**config.mk**
```make
export PLATFORM = asap7
export DESIGN_NAME = mitchell_etm_mult_pipe
export DESIGN_NICKNAME = d
export VERILOG_FILES = /design/src/rtl/mitchell_etm_mult_pipe.sv
export SDC_FILE = /design/constraint.sdc
export NUM_CORES = 1
export LEC_CHECK = 0
export BUFFER_PORTS_ARGS = -buffer_cell BUFx2_ASAP7_75t_R
export CELL_PAD_IN_SITES_DETAIL_PLACEMENT = 2
export CELL_PAD_IN_SITES_GLOBAL_PLACEMENT = 2
export CORE_ASPECT_RATIO = 1.75
export CORE_MARGIN = 2
export CORE_UTILIZATION = 39
export CORNER = TC
export DETAILED_ROUTE_END_ITERATION = 7
export PLACE_DENSITY_LB_ADDON = 0.1
export SETUP_SLACK_MARGIN = 2.0
export SYNTH_ARGS = -nofsm -noshare
export SYNTH_HDL_FRONTEND = slang
export SYNTH_SLANG_ARGS = --single-unit
```
**constraint.sdc**
```tcl
# times in ps, capacitances in fF
create_clock -name clk -period 405 [get_ports clk]
set_clock_uncertainty 10 [all_clocks]
set_input_delay 60.75 -clock clk [delete_from_list [all_inputs] [get_ports clk]]
set_output_delay 60.75 -clock clk [all_outputs]
set_load 1 [all_outputs]
```
**src/rtl/mitchell_etm_mult_pipe.sv**
```systemverilog
// -----------------------------------------------------------------------------
// mitchell_etm_mult_pipe
//
// Purpose
//   This is a three-stage pipelined unsigned multiplier that uses Mitchell's
//   logarithmic approximation. A run-time loadable 2-D table corrects the
//   approximation error.
//   - The top IDX_BITS fraction bits of each operand's log fraction select a
//     table entry. Operand a selects the row and operand b selects the column.
//   - The entry is added to the sum of the two log fractions before the
//     antilog step.
//   The block sits between the operand producers and the ETM accumulation
//   datapath, and uses a valid/ready handshake on both sides.
//
// Configuration macro
//   MITCHELL_CORR_EN
//     Defined   : the correction table, its write port and the correction
//                 add are built.
//     Undefined : no table storage is built and the correction term is zero,
//                 so the block is a pure Mitchell multiplier. The cfg_* ports
//                 stay on the interface but are ignored. Latency and
//                 handshake behaviour are the same in both builds.
//
// Parameters
//   WIDTH     operand width (FRAC = WIDTH-1 fraction bits), WIDTH >= 2
//   IDX_BITS  fraction MSBs per operand used as table index (<= WIDTH-1)
//   CORR_W    width of an unsigned correction entry, LSB = 2^-FRAC
//
// Ports
//   clk        in   rising-edge clock
//   rst_n      in   asynchronous active-low reset; flushes the pipe and
//                   clears the table
//   in_valid   in   operand pair valid
//   in_ready   out  operands accepted this cycle (= pipeline advance)
//   a, b       in   unsigned operands, WIDTH bits
//   out_valid  out  product valid
//   out_ready  in   consumer accepts product
//   p          out  approximate product, 2*WIDTH bits
//   cfg_we     in   table write strobe
//   cfg_addr   in   table address {row(a), col(b)}
//   cfg_wdata  in   table entry
//
// Timing
//   A pair accepted in cycle n presents out_valid in cycle n+3.
//   Throughput is one pair per cycle.
//   Every stage moves only when the output register is free or is being
//   consumed. Bubbles are kept in place during a stall, so ordering is
//   exact and no product is dropped or duplicated.
// -----------------------------------------------------------------------------
module mitchell_etm_mult_pipe #(
    parameter int WIDTH    = 8,
    parameter int IDX_BITS = 3,
    parameter int CORR_W   = 10
) (
    input  logic                    clk,
    input  logic                    rst_n,
    input  logic                    in_valid,
    output logic                    in_ready,
    input  logic [WIDTH-1:0]        a,
    input  logic [WIDTH-1:0]        b,
    output logic                    out_valid,
    input  logic                    out_ready,
    output logic [2*WIDTH-1:0]      p,
    input  logic                    cfg_we,
    input  logic [2*IDX_BITS-1:0]   cfg_addr,
    input  logic [CORR_W-1:0]       cfg_wdata
);

    localparam int FRAC    = WIDTH - 1;
    // Leading-one position of one operand: 0 .. WIDTH-1.
    localparam int KAW     = $clog2(WIDTH);
    // Combined exponent including the carry from the mantissa: 0 .. 2*WIDTH-1.
    localparam int KW      = $clog2(2 * WIDTH);
    // The raw sum can exceed the FRAC+2-bit result.
    // Two guard bits above the widest addend keep the saturation compare exact.
    localparam int SUMW    = ((FRAC + 1 > CORR_W) ? FRAC + 1 : CORR_W) + 2;
    localparam int SAT_MAX = (1 << (FRAC + 1)) - 1;
    // Wide enough for (mant << k) before the final >> FRAC.
    localparam int PW      = FRAC + 2 * WIDTH;

    // -------------------------------------------------------------------------
    // Handshake: a single advance enable drives the whole pipe.
    // -------------------------------------------------------------------------
    logic adv;
    logic out_valid_q;

    assign adv       = out_ready | ~out_valid_q;
    assign in_ready  = adv;
    assign out_valid = out_valid_q;

    // -------------------------------------------------------------------------
    // S1 (combinational on the inputs):
    //   - leading-one position k of each operand
    //   - normalised fraction x = (op << (FRAC-k)) with the hidden one dropped
    // A zero operand yields k=0 and x=0. Its product is forced to zero
    // later, so those values are don't-care.
    // -------------------------------------------------------------------------
    generate
        for (genvar gi = 0; gi < 2; gi++) begin : g_lod
            logic [WIDTH-1:0] opnd;
            logic [KAW-1:0]   k;
            logic [FRAC-1:0]  x;

            assign opnd = (gi == 0) ? a : b;

            always_comb begin
                k = '0;
                for (int i = 0; i < WIDTH; i++) begin
                    if (opnd[i]) begin
                        k = KAW'(i);
                    end
                end
            end

            // The cast truncates the shifted leading one away, leaving the fraction.
            assign x = FRAC'(opnd << (FRAC - int'(k)));
        end
    endgenerate

    logic             z1_d;
    logic [KAW-1:0]   ka1_d;
    logic [KAW-1:0]   kb1_d;
    logic [FRAC-1:0]  xa1_d;
    logic [FRAC-1:0]  xb1_d;

    assign z1_d  = (a == '0) | (b == '0);
    assign ka1_d = g_lod[0].k;
    assign kb1_d = g_lod[1].k;
    assign xa1_d = g_lod[0].x;
    assign xb1_d = g_lod[1].x;

    logic             v1_q;
    logic             z1_q;
    logic [KAW-1:0]   ka1_q;
    logic [KAW-1:0]   kb1_q;
    logic [FRAC-1:0]  xa1_q;
    logic [FRAC-1:0]  xb1_q;

    always_ff @(posedge clk or negedge rst_n) begin
        if (!rst_n) begin
            v1_q  <= 1'b0;
            z1_q  <= 1'b0;
            ka1_q <= '0;
            kb1_q <= '0;
            xa1_q <= '0;
            xb1_q <= '0;
        end else if (adv) begin
            v1_q  <= in_valid;
            z1_q  <= z1_d;
            ka1_q <= ka1_d;
            kb1_q <= kb1_d;
            xa1_q <= xa1_d;
            xb1_q <= xb1_d;
        end
    end

    // -------------------------------------------------------------------------
    // S2: correction lookup and saturating log-fraction sum.
    // The table is read combinationally from its current contents.
    // - A write in the same cycle lands at the clock edge, so the sample
    //   advancing at that edge sees the old entry.
    // - The looked-up correction is folded into s and frozen in the S2
    //   register, so a stall later cannot change it.
    // -------------------------------------------------------------------------
    logic [CORR_W-1:0] corr;

`ifdef MITCHELL_CORR_EN
    localparam int NENT = 1 << (2 * IDX_BITS);

    logic [CORR_W-1:0]   tbl_q [NENT];
    logic [IDX_BITS-1:0] row;
    logic [IDX_BITS-1:0] col;

    // Register array rather than block RAM: every entry must clear on reset,
    // so the table restarts as plain Mitchell.
    always_ff @(posedge clk or negedge rst_n) begin
        if (!rst_n) begin
            for (int i = 0; i < NENT; i++) begin
                tbl_q[i] <= '0;
            end
        end else if (cfg_we) begin
            tbl_q[cfg_addr] <= cfg_wdata;
        end
    end

    assign row  = xa1_q[FRAC-1 -: IDX_BITS];
    assign col  = xb1_q[FRAC-1 -: IDX_BITS];
    assign corr = tbl_q[{row, col}];
`else
    logic cfg_unused;

    assign cfg_unused = ^{cfg_we, cfg_addr, cfg_wdata};
    assign corr       = '0;
`endif

    logic [SUMW-1:0] sum_raw;
    logic [FRAC:0]   s2_d;
    logic [KW-1:0]   k2_d;

    assign sum_raw = SUMW'(xa1_q) + SUMW'(xb1_q) + SUMW'(corr);
    // After saturation s fits in FRAC+1 bits; the FRAC+2-bit sum never
    // needs its top bit downstream.
    assign s2_d    = (sum_raw > SUMW'(SAT_MAX)) ? {(FRAC + 1){1'b1}} : sum_raw[FRAC:0];
    assign k2_d    = KW'(ka1_q) + KW'(kb1_q);

    logic             v2_q;
    logic             z2_q;
    logic [KW-1:0]    k2_q;
    logic [FRAC:0]    s2_q;

    always_ff @(posedge clk or negedge rst_n) begin
        if (!rst_n) begin
            v2_q <= 1'b0;
            z2_q <= 1'b0;
            k2_q <= '0;
            s2_q <= '0;
        end else if (adv) begin
            v2_q <= v1_q;
            z2_q <= z1_q;
            k2_q <= k2_d;
            s2_q <= s2_d;
        end
    end

    // -------------------------------------------------------------------------
    // S3: antilog.
    // - If s < 2^FRAC, restore the hidden one.
    // - Otherwise the sum has already carried into the integer bit.
    //   That bit becomes the hidden one, and the exponent grows by one.
    // -------------------------------------------------------------------------
    logic [FRAC:0]        mant;
    logic [KW-1:0]        kf;
    logic [2*WIDTH-1:0]   p_d;

    always_comb begin
        mant = '0;
        kf   = '0;
        p_d  = '0;
        if (s2_q[FRAC]) begin
            mant = s2_q;
            kf   = k2_q + KW'(1);
        end else begin
            mant = {1'b1, s2_q[FRAC-1:0]};
            kf   = k2_q;
        end
        if (!z2_q) begin
            p_d = (2 * WIDTH)'((PW'(mant) << kf) >> FRAC);
        end
    end

    logic [2*WIDTH-1:0] p_q;

    always_ff @(posedge clk or negedge rst_n) begin
        if (!rst_n) begin
            out_valid_q <= 1'b0;
            p_q         <= '0;
        end else if (adv) begin
            out_valid_q <= v2_q;
            p_q         <= p_d;
        end
    end

    assign p = p_q;

endmodule
```
**asap7_excerpts/config.mk**
```make
# Excerpt of asap7/config.mk
# The design's config.mk overrides what is set with ?=.
export DONT_USE_CELLS          = *x1p*_ASAP7* *xp*_ASAP7*
export DONT_USE_CELLS          += SDF* ICG*
export IO_PLACER_H             ?= M4
export IO_PLACER_V             ?= M5
export PLACE_DENSITY ?= 0.60
export MIN_ROUTING_LAYER       ?= M2
export MIN_CLK_ROUTING_LAYER   ?= M4
export MAX_ROUTING_LAYER       ?= M7
```
**asap7_excerpts/tech.lef**
```lef
# Excerpt of asap7/lef/asap7_tech_1x_201209.lef
LAYER M1
  TYPE ROUTING ;
  DIRECTION VERTICAL ;
  PITCH 0.036 ;
  WIDTH 0.018 ;
END M1
LAYER M2
  TYPE ROUTING ;
  DIRECTION HORIZONTAL ;
  WIDTH 0.018 ;
  PITCH 0.045 0.036 ;
END M2
LAYER M3
  TYPE ROUTING ;
  DIRECTION VERTICAL ;
  PITCH 0.036 ;
  WIDTH 0.018 ;
END M3
LAYER M4
  TYPE ROUTING ;
  DIRECTION HORIZONTAL ;
  PITCH 0.048 ;
  WIDTH 0.024 ;
END M4
LAYER M5
  TYPE ROUTING ;
  DIRECTION VERTICAL ;
  PITCH 0.048 ;
  WIDTH 0.024 ;
END M5
LAYER M6
  TYPE ROUTING ;
  DIRECTION HORIZONTAL ;
  PITCH 0.064 ;
  WIDTH 0.032 ;
END M6
LAYER M7
  TYPE ROUTING ;
  DIRECTION VERTICAL ;
  PITCH 0.064 ;
  WIDTH 0.032 ;
  TYPE ROUTING ;
  DIRECTION VERTICAL ;
END M7
# Excerpt of asap7/lef/asap7sc7p5t_28_R_1x_220121a.lef
SITE asap7sc7p5t
  CLASS CORE ;
  SIZE 0.054 BY 0.270 ;
END asap7sc7p5t
```
**asap7_excerpts/setRC.tcl**
```tcl
# Excerpt of asap7/setRC.tcl
# kohm/um and fF/um, for estimates until the routed wires are extracted.
set_layer_rc -layer M2 -resistance 4.62311E-02 -capacitance 1.84542E-01
set_layer_rc -layer M3 -resistance 3.63251E-02 -capacitance 1.53955E-01
set_layer_rc -layer M4 -resistance 2.03083E-02 -capacitance 1.89434E-01
set_layer_rc -layer M5 -resistance 1.93005E-02 -capacitance 1.71593E-01
set_layer_rc -layer M6 -resistance 1.18619E-02 -capacitance 1.76146E-01
set_layer_rc -layer M7 -resistance 1.25311E-02 -capacitance 1.47030E-01
set_wire_rc -signal -resistance 3.23151E-02 -capacitance 1.73323E-01
set_wire_rc -clock -resistance 5.13971E-02 -capacitance 1.44549E-01
```
**asap7_excerpts/cells.lib**
```liberty
/* An excerpt, not the whole library; the values are those that the flow read. It holds, for a
   selection of cell families, the type with the most total area after synthesis of the first run.
   Some cells of the worst setup path after synthesis of the first run are included. Some of that
   path's arcs have their delay table, with only the index points near the path's slews and loads.
   Where several tables fit an arc's edges, the slowest sets its delay; tables that set no delay on
   this path are left out. The other tables are samples, cut to their first index points. Units and
   nominal conditions, the same in each file, are given once. Other cells, attributes and tables are
   omitted. */
/* asap7/lib/NLDM/asap7sc7p5t_AO_RVT_TT_nldm_211120.lib.gz */
library (asap7sc7p5t_AO_RVT_TT_nldm_211120) {
  delay_model : table_lookup;
  capacitive_load_unit (1,ff);
  leakage_power_unit : "1pW";
  time_unit : "1ps";
  voltage_unit : "1V";
  nom_temperature : 25;
  nom_voltage : 0.7;
  operating_conditions (PVT_0P7V_25C) {
    process : 1;
    temperature : 25;
    voltage : 0.7;
  }
  lu_table_template (delay_template_7x7_x1) {
    variable_1 : input_net_transition;
    variable_2 : total_output_net_capacitance;
  }
  cell (AOI21x1_ASAP7_75t_R) {
    area : 0.11664;
    pin (Y) {
      direction : output;
      function : "(!A1 * !B) + (!A2 * !B)";
      timing () {
        related_pin : "A2";
        timing_sense : negative_unate;
        timing_type : combinational;
        cell_rise (delay_template_7x7_x1) {
          index_1 ("10, 20");
          index_2 ("0.36, 0.72, 1.44");
          values ( \
            "10.205, 11.6247, 14.4887", \
            "12.4691, 14.1163, 17.1697" \
          );
        }
      }
    }
    pin (A1) {
      direction : input;
      capacitance : 1.11252;
    }
    pin (A2) {
      direction : input;
      capacitance : 0.963289;
    }
    pin (B) {
      direction : input;
      capacitance : 1.13437;
    }
  }
}
/* asap7/lib/NLDM/asap7sc7p5t_INVBUF_RVT_TT_nldm_220122.lib.gz */
library (asap7sc7p5t_INVBUF_RVT_TT_nldm_211120) {
  lu_table_template (delay_template_7x7_x1) {
    variable_1 : input_net_transition;
    variable_2 : total_output_net_capacitance;
  }
  cell (INVx1_ASAP7_75t_R) {
    area : 0.04374;
    leakage_power () {
      value : 51.1588;
    }
    pin (Y) {
      direction : output;
      function : "!A";
      timing () {
        related_pin : "A";
        timing_sense : negative_unate;
        timing_type : combinational;
        cell_rise (delay_template_7x7_x1) {
          index_1 ("20, 40");
          index_2 ("1.44, 2.88, 5.76");
          values ( \
            "15.2686, 21.1646, 32.4575", \
            "20.6986, 28.2361, 39.9619" \
          );
        }
      }
    }
    pin (A) {
      direction : input;
      capacitance : 0.619928;
    }
  }
}
/* asap7/lib/NLDM/asap7sc7p5t_OA_RVT_TT_nldm_211120.lib.gz */
library (asap7sc7p5t_OA_RVT_TT_nldm_211120) {
  power_lut_template (power_template_7x7_x1) {
    variable_1 : input_transition_time;
    variable_2 : total_output_net_capacitance;
  }
  cell (OA21x2_ASAP7_75t_R) {
    area : 0.10206;
    leakage_power () {
      value : 177.822;
    }
    pin (Y) {
      direction : output;
      function : "(A1 * B) + (A2 * B)";
      internal_power () {
        related_pin : "B";
        when : "(!A1 * A2)";
        rise_power (power_template_7x7_x1) {
          index_1 ("5, 10");
          index_2 ("1.44, 2.88, 5.76");
          values ( \
            "0.171632, 0.179926, 0.188341", \
            "0.167973, 0.176017, 0.184647" \
          );
        }
      }
    }
    pin (A1) {
      direction : input;
      capacitance : 0.554684;
    }
    pin (A2) {
      direction : input;
      capacitance : 0.584891;
    }
    pin (B) {
      direction : input;
      capacitance : 0.572654;
    }
  }
}
/* asap7/lib/NLDM/asap7sc7p5t_SEQ_RVT_TT_nldm_220123.lib */
library (asap7sc7p5t_SEQ_RVT_TT_nldm_220123) {
  lu_table_template (delay_template_7x7) {
    variable_1 : input_net_transition;
    variable_2 : total_output_net_capacitance;
  }
  power_lut_template (passive_power_template_7x1) {
    variable_1 : input_transition_time;
  }
  cell (DFFASRHQNx1_ASAP7_75t_R) {
    area : 0.37908;
    leakage_power () {
      value : 288.555;
    }
    pin (QN) {
      direction : output;
      function : "IQN";
      timing () {
        related_pin : "CLK";
        timing_sense : non_unate;
        timing_type : rising_edge;
        cell_fall (delay_template_7x7) {
          index_1 ("5, 10, 20");
          index_2 ("1.44, 2.88, 5.76");
          values ( \
            "58.133, 67.2161, 80.6453", \
            "59.8579, 68.9454, 82.3745", \
            "63.2169, 72.3062, 85.7377" \
          );
        }
      }
    }
    pin (CLK) {
      direction : input;
      capacitance : 0.462899;
      internal_power () {
        when : "(!D * !RESETN * !SETN * !QN)";
        rise_power (passive_power_template_7x1) {
          index_1 ("5, 10");
          values ( \
            "0.267014, 0.264108" \
          );
        }
      }
    }
    pin (D) {
      direction : input;
      capacitance : 0.561679;
    }
    pin (RESETN) {
      direction : input;
      capacitance : 0.73979;
    }
    pin (SETN) {
      direction : input;
      capacitance : 1.07945;
    }
    ff (IQN,IQNN) {
      clear : "!SETN";
      clocked_on : "CLK";
      next_state : "!D";
      preset : "!RESETN";
    }
  }
}
/* asap7/lib/NLDM/asap7sc7p5t_SIMPLE_RVT_TT_nldm_211120.lib.gz */
library (asap7sc7p5t_SIMPLE_RVT_TT_nldm_211120) {
  lu_table_template (delay_template_7x7_x1) {
    variable_1 : input_net_transition;
    variable_2 : total_output_net_capacitance;
  }
  cell (FAx1_ASAP7_75t_R) {
    area : 0.20412;
    pin (CON) {
      direction : output;
      function : "(!A * !B) + (!A * !CI) + (!B * !CI)";
      timing () {
        related_pin : "CI";
        timing_sense : negative_unate;
        timing_type : combinational;
        when : "(A * !B)";
        cell_fall (delay_template_7x7_x1) {
          index_1 ("10, 20, 40");
          index_2 ("1.44, 2.88");
          values ( \
            "20.0678, 28.4641", \
            "23.1991, 31.6901", \
            "29.6789, 38.1638" \
          );
        }
      }
    }
    pin (SN) {
      direction : output;
      function : "(A * B * !CI) + (A * !B * CI) + (!A * B * CI) + (!A * !B * !CI)";
    }
    pin (A) {
      direction : input;
      capacitance : 1.82696;
    }
    pin (B) {
      direction : input;
      capacitance : 1.99671;
    }
    pin (CI) {
      direction : input;
      capacitance : 1.49446;
    }
  }
  cell (MAJx2_ASAP7_75t_R) {
    area : 0.13122;
    pin (Y) {
      direction : output;
      function : "(A * B) + (A * C) + (B * C)";
      timing () {
        related_pin : "C";
        timing_sense : positive_unate;
        timing_type : combinational;
        when : "(!A * B)";
        cell_fall (delay_template_7x7_x1) {
          index_1 ("10, 20, 40");
          index_2 ("1.44, 2.88, 5.76");
          values ( \
            "28.7274, 32.2831, 38.1369", \
            "31.6061, 35.1627, 41.0159", \
            "36.8218, 40.3671, 46.2383" \
          );
        }
      }
    }
    pin (A) {
      direction : input;
      capacitance : 0.597618;
    }
    pin (B) {
      direction : input;
      capacitance : 1.12771;
    }
    pin (C) {
      direction : input;
      capacitance : 0.95901;
    }
  }
  cell (NOR2x1_ASAP7_75t_R) {
    area : 0.08748;
    pin (Y) {
      direction : output;
      function : "(!A * !B)";
      timing () {
        related_pin : "B";
        timing_sense : negative_unate;
        timing_type : combinational;
        cell_rise (delay_template_7x7_x1) {
          index_1 ("20, 40");
          index_2 ("0.72, 1.44, 2.88, 5.76");
          values ( \
            "12.2779, 15.8252, 21.623, 32.8967", \
            "15.6756, 20.4139, 27.8606, 39.4473" \
          );
        }
      }
    }
    pin (A) {
      direction : input;
      capacitance : 1.00136;
    }
    pin (B) {
      direction : input;
      capacitance : 1.01718;
    }
  }
}
```
---- Use of the excerpt's cells after synthesis of the first run ----
instances and area
  cell type                      number  area (um2)
  DFFASRHQNx1                    53      20.091
  OA21x2                         22      2.245
  INVx1                          51      2.231
  NOR2x1                         16      1.400
  AOI21x1                        9       1.050
  MAJx2                          8       1.050
  FAx1                           5       1.021
  types not in the excerpt (35)  221     23.838
  all cells                      385     52.925

---- Slew, load and delay along the worst setup path after synthesis of the first run ----
No wires, ideal clock.
launch
  path kind ............................... reg2reg
  clock arrival at the launching flip-flop .. 0.0 ps
arc by arc
  cell type    pins       transitions   slew at the input (ps)  fanout  load (fF)  arc delay (ps)
  DFFASRHQNx1  CLK to QN  rise to fall  0.0                     3       2.60       63.7
  NOR2x1       B to Y     fall to rise  36.1                    1       1.49       19.8
  FAx1         CI to CON  rise to fall  24.5                    2       1.58       25.5
  INVx1        A to Y     fall to rise  34.6                    1       1.49       19.5
  FAx1         CI to CON  rise to fall  22.3                    2       1.92       26.8
  MAJx2        C to Y     fall to fall  38.6                    1       0.96       35.3
  MAJx2        C to Y     fall to fall  11.6                    1       0.96       28.0
  MAJx2        C to Y     fall to fall  11.7                    1       0.96       28.0
  MAJx2        C to Y     fall to fall  11.6                    1       0.96       28.0
  AOI21x1      A2 to Y    fall to rise  11.1                    1       0.56       11.3
at the end point
  arrival time ............................ 285.8 ps
  data required time ...................... 370.6 ps
  slack ................................... 84.9 ps

==> results of run 1 <==
-- cells by family (layout without fill, tap and decap cells) --
kind of cell / Yosys count / in the layout / synth area share
AOI/OAI and AO/OA: 112 / 112 / 0.251
DFF: 53 / 53 / 0.380
xor gates and xnor gates: 15 / 15 / 0.0463
other: 1 / 53 / 0.000826
adders and majority gates: 13 / 13 / 0.0391
and+or+nand+nor: 125 / 125 / 0.216
buffers and inverters: 66 / 101 / 0.0678
-- critical path, cell delays in order, from the launching register on --
cell         delay (ps)
DFFASRHQNx1          76
NOR2x1               21
FAx1                 27
INVx1                21
FAx1                 28
MAJx2                37
MAJx2                29
MAJx2                28
MAJx2                29
AOI21x1              12
-- final cells by class --
cell class | instances | share of cell area
tie cells | 53 | 0.0379
clock buffers | 6 | 0.0112
well taps | 112 | 0.0534
multi-input cells | 265 | 0.478
inverters | 51 | 0.0367
repair buffers | 43 | 0.0527
clock inverters | 1 | 0.00143
flip-flops and latches | 53 | 0.329
-- synth_stat cells, drive strengths merged (2+ instances only) --
| cell type | count |
|---|---|
| AOI221 | 2 |
| NOR2 | 17 |
| OR4 | 4 |
| AND4 | 9 |
| BUF | 15 |
| AND3 | 21 |
| OA31 | 3 |
| AOI21 | 9 |
| OA21 | 22 |
| AO221 | 9 |
| AO21 | 25 |
| NAND2 | 24 |
| XNOR2 | 9 |
| OA222 | 3 |
| MAJ | 8 |
| INV | 51 |
| OR3 | 16 |
| OAI21 | 3 |
| FA | 5 |
| AND2 | 19 |
| AO32 | 18 |
| DFFASRHQN | 53 |
| XOR2 | 6 |
| OR2 | 12 |
| OA211 | 14 |
-- state kept, by name, summed over array words and instances, names as in the netlist, 3 cells and up --
register  count
k2_q          4
ka1_q         3
kb1_q         3
p            16
s2_q          8
xa1_q         7
xb1_q         7
-- layout by cell type (no fill, tap or decap), types with 8 or more instances in the layout --
cell type     n
AO32x1       18
OA211x2      14
OA21x2       22
DFFASRHQNx1  53
AO221x1       9
AND4x1        8
BUFx2        37
NOR2x1       16
OR3x1        15
INVx1        50
AOI21x1       9
TIEHIx1      53
OR2x2        10
AO21x1       24
AND2x2       19
NAND2x1      24
MAJx2         8
AND3x1       20
-- stage by stage --
stage / worst slack [ps] / instances / hold slack (ps) / utilization / area [um^2]
2_1_floorplan: 84.9 / 437 / 29.6 / - / 55.2
3_3_place_gp: 70.6 / 577 / 45.3 / 0.456 / 60.3
3_5_place_dp: 68.7 / 577 / 45.3 / 0.456 / 60.3
4_1_cts: 64.4 / 584 / 5.41 / 0.462 / 61.1
5_1_grt: 58.7 / 584 / 3.68 / 0.462 / 61.1
6_report: 69.0 / 584 / 8.15 / 0.462 / 61.1
-- metal layers --
layer,track usage,routed length [um],up-vias
M1,-,-,1471
M2,0.101,374,2140
M3,0.155,760,111
M4,0.0153,70,18
M5,0.0152,22,0
M6,0,0,0
M7,0,0,-
-- where the power goes --
part           internal, mW  leakage (nW)  switching (mW)  total [mW]
registers             0.208          9.11          0.0469       0.255
clock network        0.0321         0.938          0.0484      0.0805
logic                 0.243          28.9           0.249       0.492
total                 0.483          38.9           0.344       0.827
-- worst max-delay path by stage --
stage,slack (ps),depth (start not counted),to,startpoint
after floorplan,85,9,s2_q[7],xa1_q[0]
after global placement,71,9,s2_q[7],xb1_q[0]
after detailed placement,69,9,s2_q[7],xb1_q[0]
after CTS,64,4,in_ready,out_valid
after global routing,59,4,in_ready,out_valid
final,69,9,s2_q[7],xb1_q[0]
==> results.yml, run 1 <==
sta:
  tightest_slew_ps: 245
  slew-limit-headroom: 0.234
  grt_setup_unrepaired: "no"
  hold_viol: 0
  post-route-min-period_ps: 336
  final.setup.tns_ps: 0
  setup_viol: 0
  finalMaxSlewViolations: 0
  fmax_ghz: 2.98
  min_period_over_period: 0.830
floorplan:
  dieArea_um2: 249
  rows: 56
  core_um2: 132
  die_x_um: 12.8
  floorplan.initialDensity: 0.400
  ios: 55
  die_y_um: 19.4
cells_and_area:
  antenna_cells: 0
  multiInputGateArea_um2: 29.2
  fillers: 879
  final_layout_size_suffix_gt1_frac: 0.322
  area_delta_synth_final_pct: 15.5
  register_area_um2: 20.1
  layout.nets: 514
clock_tree:
  cts_buffer_depth: 2
  insertion_delay_ps: 59
  clock_tree.root_cell: "BUFx4"
  cts.sinks: 53
  holdBufCountCts: 0
  cts_resized: 0
  cts_made_buffers: 5
  htreeDepth: 2
  post-cts-setup-buffer-count: 0
  path_clk_slew_ps: 28
  cts_tree: "built"
critical_path:
  cp_max_fo: 3
  cp.required_ps: 437
  r2r_start: "xb1_q[0]"
  critPathArrivalTime_ps: 368
  worstSetupEndpointType: "flip-flop"
  r2r_slack_ps: 69
  start_kind: "flip-flop"
  timing.rr.end: "s2_q[7]"
  critical_path_class: "reg2reg"
  reg2regPathDepth: 9
logic_synthesis:
  synth_seq_cells: 53
  synth_top_flop_cell: "DFFASRHQNx1"
  post-synth-top-area-fraction: 0.380
  synth_cell_type_count: 42
  synth_area_per_cell_um2: 0.137
  synthArstFlopShare: 1.00
  synth_area_um2: 52.9
  synth_area_leaders: "DFFASRHQNx1 38%, OA21x2 4.2%, INVx1 4.2%"
  yosysSeqAreaShare: 0.380
  yosysWarnings: 1
  yosysTopAreaCell: "DFFASRHQNx1"
  syn_inst: 385
routing:
  wl_mm: 1.23
  drt_first_pass_iters: 3
  drtIter0Drc: 101
  drc: 0
  vias: 3740
  wire_per_inst_um: 2.10
  vias_per_cell: 6.40
  drt.antenna.violating_nets: 0
grt:
  grt_max_degree: 54
  grt_pass1_wl_mm: 1.99
  grtUsageTotal: 0.0606
  grt-ovfl-total: 0
  grt_pass1_vias: 3828
power_and_ir_drop:
  power.total_mw: 0.827
  leakage_nw: 38.9
  peakVddDrop_uv: 2240
  p_per_area_mw_per_mm2: 13500
hold_path:
  holdPathStages: 2
  min_from: "in_valid"
  hold_path_end: "v1_q"
  holdCritPathClass: "in2reg"
job:
  drv_cap: 0
place:
  portBuffers: 37
  place_hpwl_um: 998
  place.gp.congestion: 0.552
outcome:
  outcome: "finished clean"
Note: power is estimated with default switching activity, not from simulation.
==> inputs of run 2 (changes only) <==
- CORE_UTILIZATION: 39 -> 35
- clock period: 405 -> 309 ps (I/O delays scaled with it)
==> run 2 against run 1 <==
The run now ends with setup timing unresolved; cell count up 3.4%; setup slack worse by 77 ps; critical path depth down 1; critical path type unchanged.
==> results.yml, run 2 (synthesis gave the netlist of run 1 again) <==
critical_path:
  critical_path_class: "reg2reg"
  cp.required_ps: 343
  start_kind: "flip-flop"
  reg2regPathDepth: 8
  worstSetupEndpointType: "flip-flop"
  cp_max_fo: 2
  critPathArrivalTime_ps: 351
job:
  drv_cap: 0
routing:
  drtIter0Drc: 74
  drt_first_pass_iters: 4
  wl_mm: 1.28
  wire_per_inst_um: 2.12
  routed.top_layer: "M5"
  vias: 3867
  m4WireLength_um: 63
  route.m3.wl_um: 785
  drt-m2-wl_um: 400
  drc: 0
  drt.antenna.violating_nets: 0
  vias_per_cell: 6.40
clock_tree:
  clock_tree.root_cell: "BUFx4"
  path_clk_slew_ps: 30
  htreeDepth: 2
  cts_made_buffers: 5
  insertion_delay_ps: 60
  cts_buffer_depth: 2
  cts.sinks: 53
  cts_tree: "built"
grt:
  grt-ovfl-total: 0
  grt_pass1_wl_mm: 2.03
  grt_max_degree: 54
  grtUsageTotal: 0.0582
  grt_pass1_vias: 3908
floorplan:
  die_x_um: 13.3
  rows: 59
  core_um2: 147
  floorplan.initialDensity: 0.360
  dieArea_um2: 269
  die_y_um: 20.3
  ios: 55
place:
  place_area_um2: 61.8
  place_hpwl_mm: 1.03
  post-place-ws_ps: -7.61
  dp_cells: 594
  place.gp.congestion: 0.531
  portBuffers: 37
power_and_ir_drop:
  combPwrFrac: 0.616
  p_per_area_mw_per_mm2: 18100
  power.share.clock: 0.094
  p_sw_mw: 0.465
  power_frac_seq: 0.289
  leakage_nw: 41.3
  p_int_mw: 0.673
  peakVddDrop_uv: 3200
  swShare: 0.408
cells_and_area:
  fillers: 947
  final_area_um2: 63.0
  multiInputGateArea_um2: 29.3
  final_cell_mix: "53 x DFFASRHQNx1, 53 x TIEHIx1, 50 x INVx1"
  area_delta_synth_final_pct: 19.0
  register_area_um2: 20.1
  final_layout_size_suffix_gt1_frac: 0.342
  largest_reg_flops: 16
  stdcell_count: 604
  antenna_cells: 0
  layout.nets: 528
sta:
  min_period_over_period: 1.03
  post-route-min-period_ps: 317
  setup_viol: 2
  final.setup.tns_ps: -15.0
  fin_ws_ps: -8.22
  finalMaxSlewViolations: 0
  slew-limit-headroom: 0.440
  fmax_ghz: 3.15
  hold_viol: 0
  tightest_slew_ps: 179
  grt_setup_unrepaired: "yes"
outcome:
  violations: "setup timing"
  outcome: "complete, but fails checks"
hold_path:
  holdCritPathClass: "in2async"
[run 2: layout make-up]
class | instances | area share
tie cells | 53 | 0.0368
clock inverters | 1 | 0.00116
inverters | 51 | 0.0356
multi-input cells | 265 | 0.465
repair buffers | 57 | 0.0764
flip-flops and latches | 53 | 0.319
clock buffers | 6 | 0.0113
well taps | 118 | 0.0546
[run 2: per-layer routing]
metal | vias up | global-route usage
M7 | - | 0
M3 | 120 | 0.153
M6 | 0 | 0
M5 | 0 | 0.0152
M2 | 2229 | 0.0936
M1 | 1499 | -
M4 | 19 | 0.0141
[run 2: what timing repair did]
action,4_1_cts,5_1_grt
pin swaps,0,2
endpoints found under the hold margin,1,0
hold buffers,1,0
endpoints found under the setup margin,2,10
setup buffers,1,1
gates cloned,0,0
resized for setup,0,3
[run 2: final timing paths]
check	from	to	slack (ps)
min in group clk	in_valid	v1_q	10
worst max-delay path	xb1_q[0]	s2_q[5]	-8
worst max register to register	xb1_q[0]	s2_q[5]	-8
worst min-delay path	rst_n	p[3]	9
worst min register to register	v2_q	out_valid	46
max in group asynchronous	rst_n	xa1_q[4]	229
[run 2: power groups by stage]
stage               clock network, mW  logic (mW)  registers (mW)
global route                    0.115       0.738           0.335
global placement                    0       0.690           0.335
CTS                             0.110       0.701           0.330
finish                          0.107       0.702           0.329
floorplan                           0       0.567           0.329
detailed placement                  0       0.698           0.336
[run 2: critical path: stages (launching register included)]
cell         delay [ps]
DFFASRHQNx1          68
NOR2x1               21
FAx1                 24
MAJx2                35
MAJx2                32
FAx1                 24
XNOR2x2              42
XNOR2x2              29
AO21x1               18
[run 2: per-stage QoR]
stage | util | hold slack [ps] | power (mW)
after detailed placement | 0.420 | 47.3 | 1.03
after floorplan | - | 15.2 | 0.896
after global routing | 0.428 | 6.90 | 1.19
after CTS | 0.426 | 8.23 | 1.14
final | 0.428 | 9.03 | 1.14
after global placement | 0.420 | 45.8 | 1.02
==> inputs of run 3 (changes only) <==
- CORE_UTILIZATION: 35 -> 36
- CTS_BUF_LIST: unset -> BUFx8_ASAP7_75t_R
==> run 3 against run 2 <==
The flow still finishes with violations (setup timing); core utilization rose by 1.8 points; register-to-register slack improved by 3 ps; sequential power barely moved; largest cell class unchanged.
==> results.yml, run 3 (synthesis gave the netlist of run 1 again) <==
outcome:
  outcome: "complete, but fails checks"
  violations: "setup timing"
clock_tree:
  cts_made_buffers: 5
  cts_tree: "built"
  path_clk_slew_ps: 19
  htreeDepth: 2
  insertion_delay_ps: 51
  cts.sinks: 53
  holdBufCountCts: 0
  cts_buffer_depth: 2
  clock_tree.root_cell: "BUFx8"
critical_path:
  critical_path_class: "reg2reg"
  critPathArrivalTime_ps: 336
  max_stage_delay_ps: 66
  r2r_start: "xa1_q[0]"
  slowest_stage: "DFFASRHQNx1"
  start_kind: "flip-flop"
  worstSetupEndpointType: "flip-flop"
  critical_path.top_delay_family: "adder cells"
  critical_path.cell_chain: "NOR2x1, FAx1, INVx1, FAx1, MAJx2, MAJx2, MAJx2, MAJx2, AOI21x1"
  crit_top_cell: "MAJx2"
  path_depth: 9
  r2r_slack_ps: -6
  cp.buffers_inverters: 1
  reg2regPathDepth: 9
  cp.required_ps: 330
  timing.rr.end: "s2_q[7]"
  cp_max_fo: 2
power_and_ir_drop:
  combPwrFrac: 0.605
  p_per_area_mw_per_mm2: 18300
  power_frac_seq: 0.285
  leakage_nw: 41.7
  p_sw_mw: 0.471
  power.share.clock: 0.110
  swShare: 0.407
  p_int_mw: 0.685
  peakVddDrop_uv: 3530
floorplan:
  core_um2: 142
  rows: 58
  die_x_um: 13.2
  die_y_um: 20.0
  dieArea_um2: 264
  ios: 55
  floorplan.initialDensity: 0.373
routing:
  drt.antenna.violating_nets: 0
  wire_per_inst_um: 2.14
  m4WireLength_um: 61
  drt-m2-wl_um: 396
  vias: 3849
  drtIter0Drc: 80
  route.m3.wl_um: 808
  drc: 0
  routed.top_layer: "M5"
  wl_mm: 1.29
  drt_first_pass_iters: 4
  vias_per_cell: 6.37
grt:
  grtUsageTotal: 0.0591
  grt_pass1_vias: 4050
  grt-ovfl-total: 0
  grt_pass1_wl_mm: 2.04
  grt_max_degree: 40
job:
  drv_cap: 0
cells_and_area:
  final_util: 0.446
  final_layout_size_suffix_gt1_frac: 0.342
  area_delta_synth_final_pct: 19.7
  final_area_um2: 63.3
  largest_reg_flops: 16
  final_cell_mix: "53 x DFFASRHQNx1, 53 x TIEHIx1, 50 x INVx1"
  layout.nets: 529
  antenna_cells: 0
place:
  place_area_um2: 61.7
  place.gp.congestion: 0.530
  place_hpwl_mm: 1.05
  post-place-ws_ps: -12.9
  portBuffers: 37
sta:
  slew-limit-headroom: 0.567
  setup_viol: 2
  fmax_ghz: 3.18
  post-route-min-period_ps: 315
  min_period_over_period: 1.02
  tightest_slew_ps: 139
  whs_ps: 3.13
  hold_viol: 0
  grt_setup_unrepaired: "yes"
  fin_ws_ps: -5.61
  finalMaxSlewViolations: 0
  final.setup.tns_ps: -8.40
hold_path:
  holdCritPathClass: "in2async"
[run 3: final cells by class]
| cell class | count | area [um^2] |
|---|---|---|
| fill | 947 | 78.7 |
| multi-input combinational | 266 | 29.5 |
| sequential | 53 | 20.1 |
| timing repair buffer | 57 | 4.74 |
| tap | 116 | 3.38 |
| tie | 53 | 2.32 |
| inverter | 51 | 2.25 |
| clock buffer | 5 | 0.875 |
| clock inverter | 3 | 0.204 |
[run 3: worst max path at each step]
stage | start | endpoint | slack [ps]
after floorplan | xa1_q[0] | s2_q[7] | -8
after global placement | xa1_q[0] | s2_q[7] | -9
after detailed placement | xa1_q[0] | s2_q[7] | -13
after CTS | xa1_q[0] | s2_q[7] | -9
after global routing | xa1_q[0] | s2_q[7] | -15
final | xa1_q[0] | s2_q[7] | -6
[run 3: power groups by stage]
| stage | Sequential, mW | Clock [mW] | Combinational, mW |
|---|---|---|---|
| 2_1_floorplan | 0.329 | 0 | 0.567 |
| 4_1_cts | 0.330 | 0.130 | 0.687 |
| 3_5_place_dp | 0.335 | 0 | 0.685 |
| 5_1_grt | 0.334 | 0.135 | 0.739 |
| 3_3_place_gp | 0.333 | 0 | 0.678 |
| 6_report | 0.330 | 0.127 | 0.699 |
[run 3: stage by stage]
step	total power [mW]	instances
global route	1.21	604
global placement	1.01	593
finish	1.16	604
CTS	1.15	602
floorplan	0.896	437
detailed placement	1.02	593
[run 3: timing repair]
action                     in CTS  in global routing
gates resized for setup         0                  2
gates cloned                    0                  1
setup buffers                   1                  2
pin swaps                       6                  5
setup endpoints to repair       2                  6
[run 3: layer usage]
metal / up-vias / global-route usage
M7: - / 0
M1: 1502 / -
M6: 0 / 0
M2: 2203 / 0.0940
M3: 120 / 0.156
M4: 24 / 0.0146
M5: 0 / 0.0151
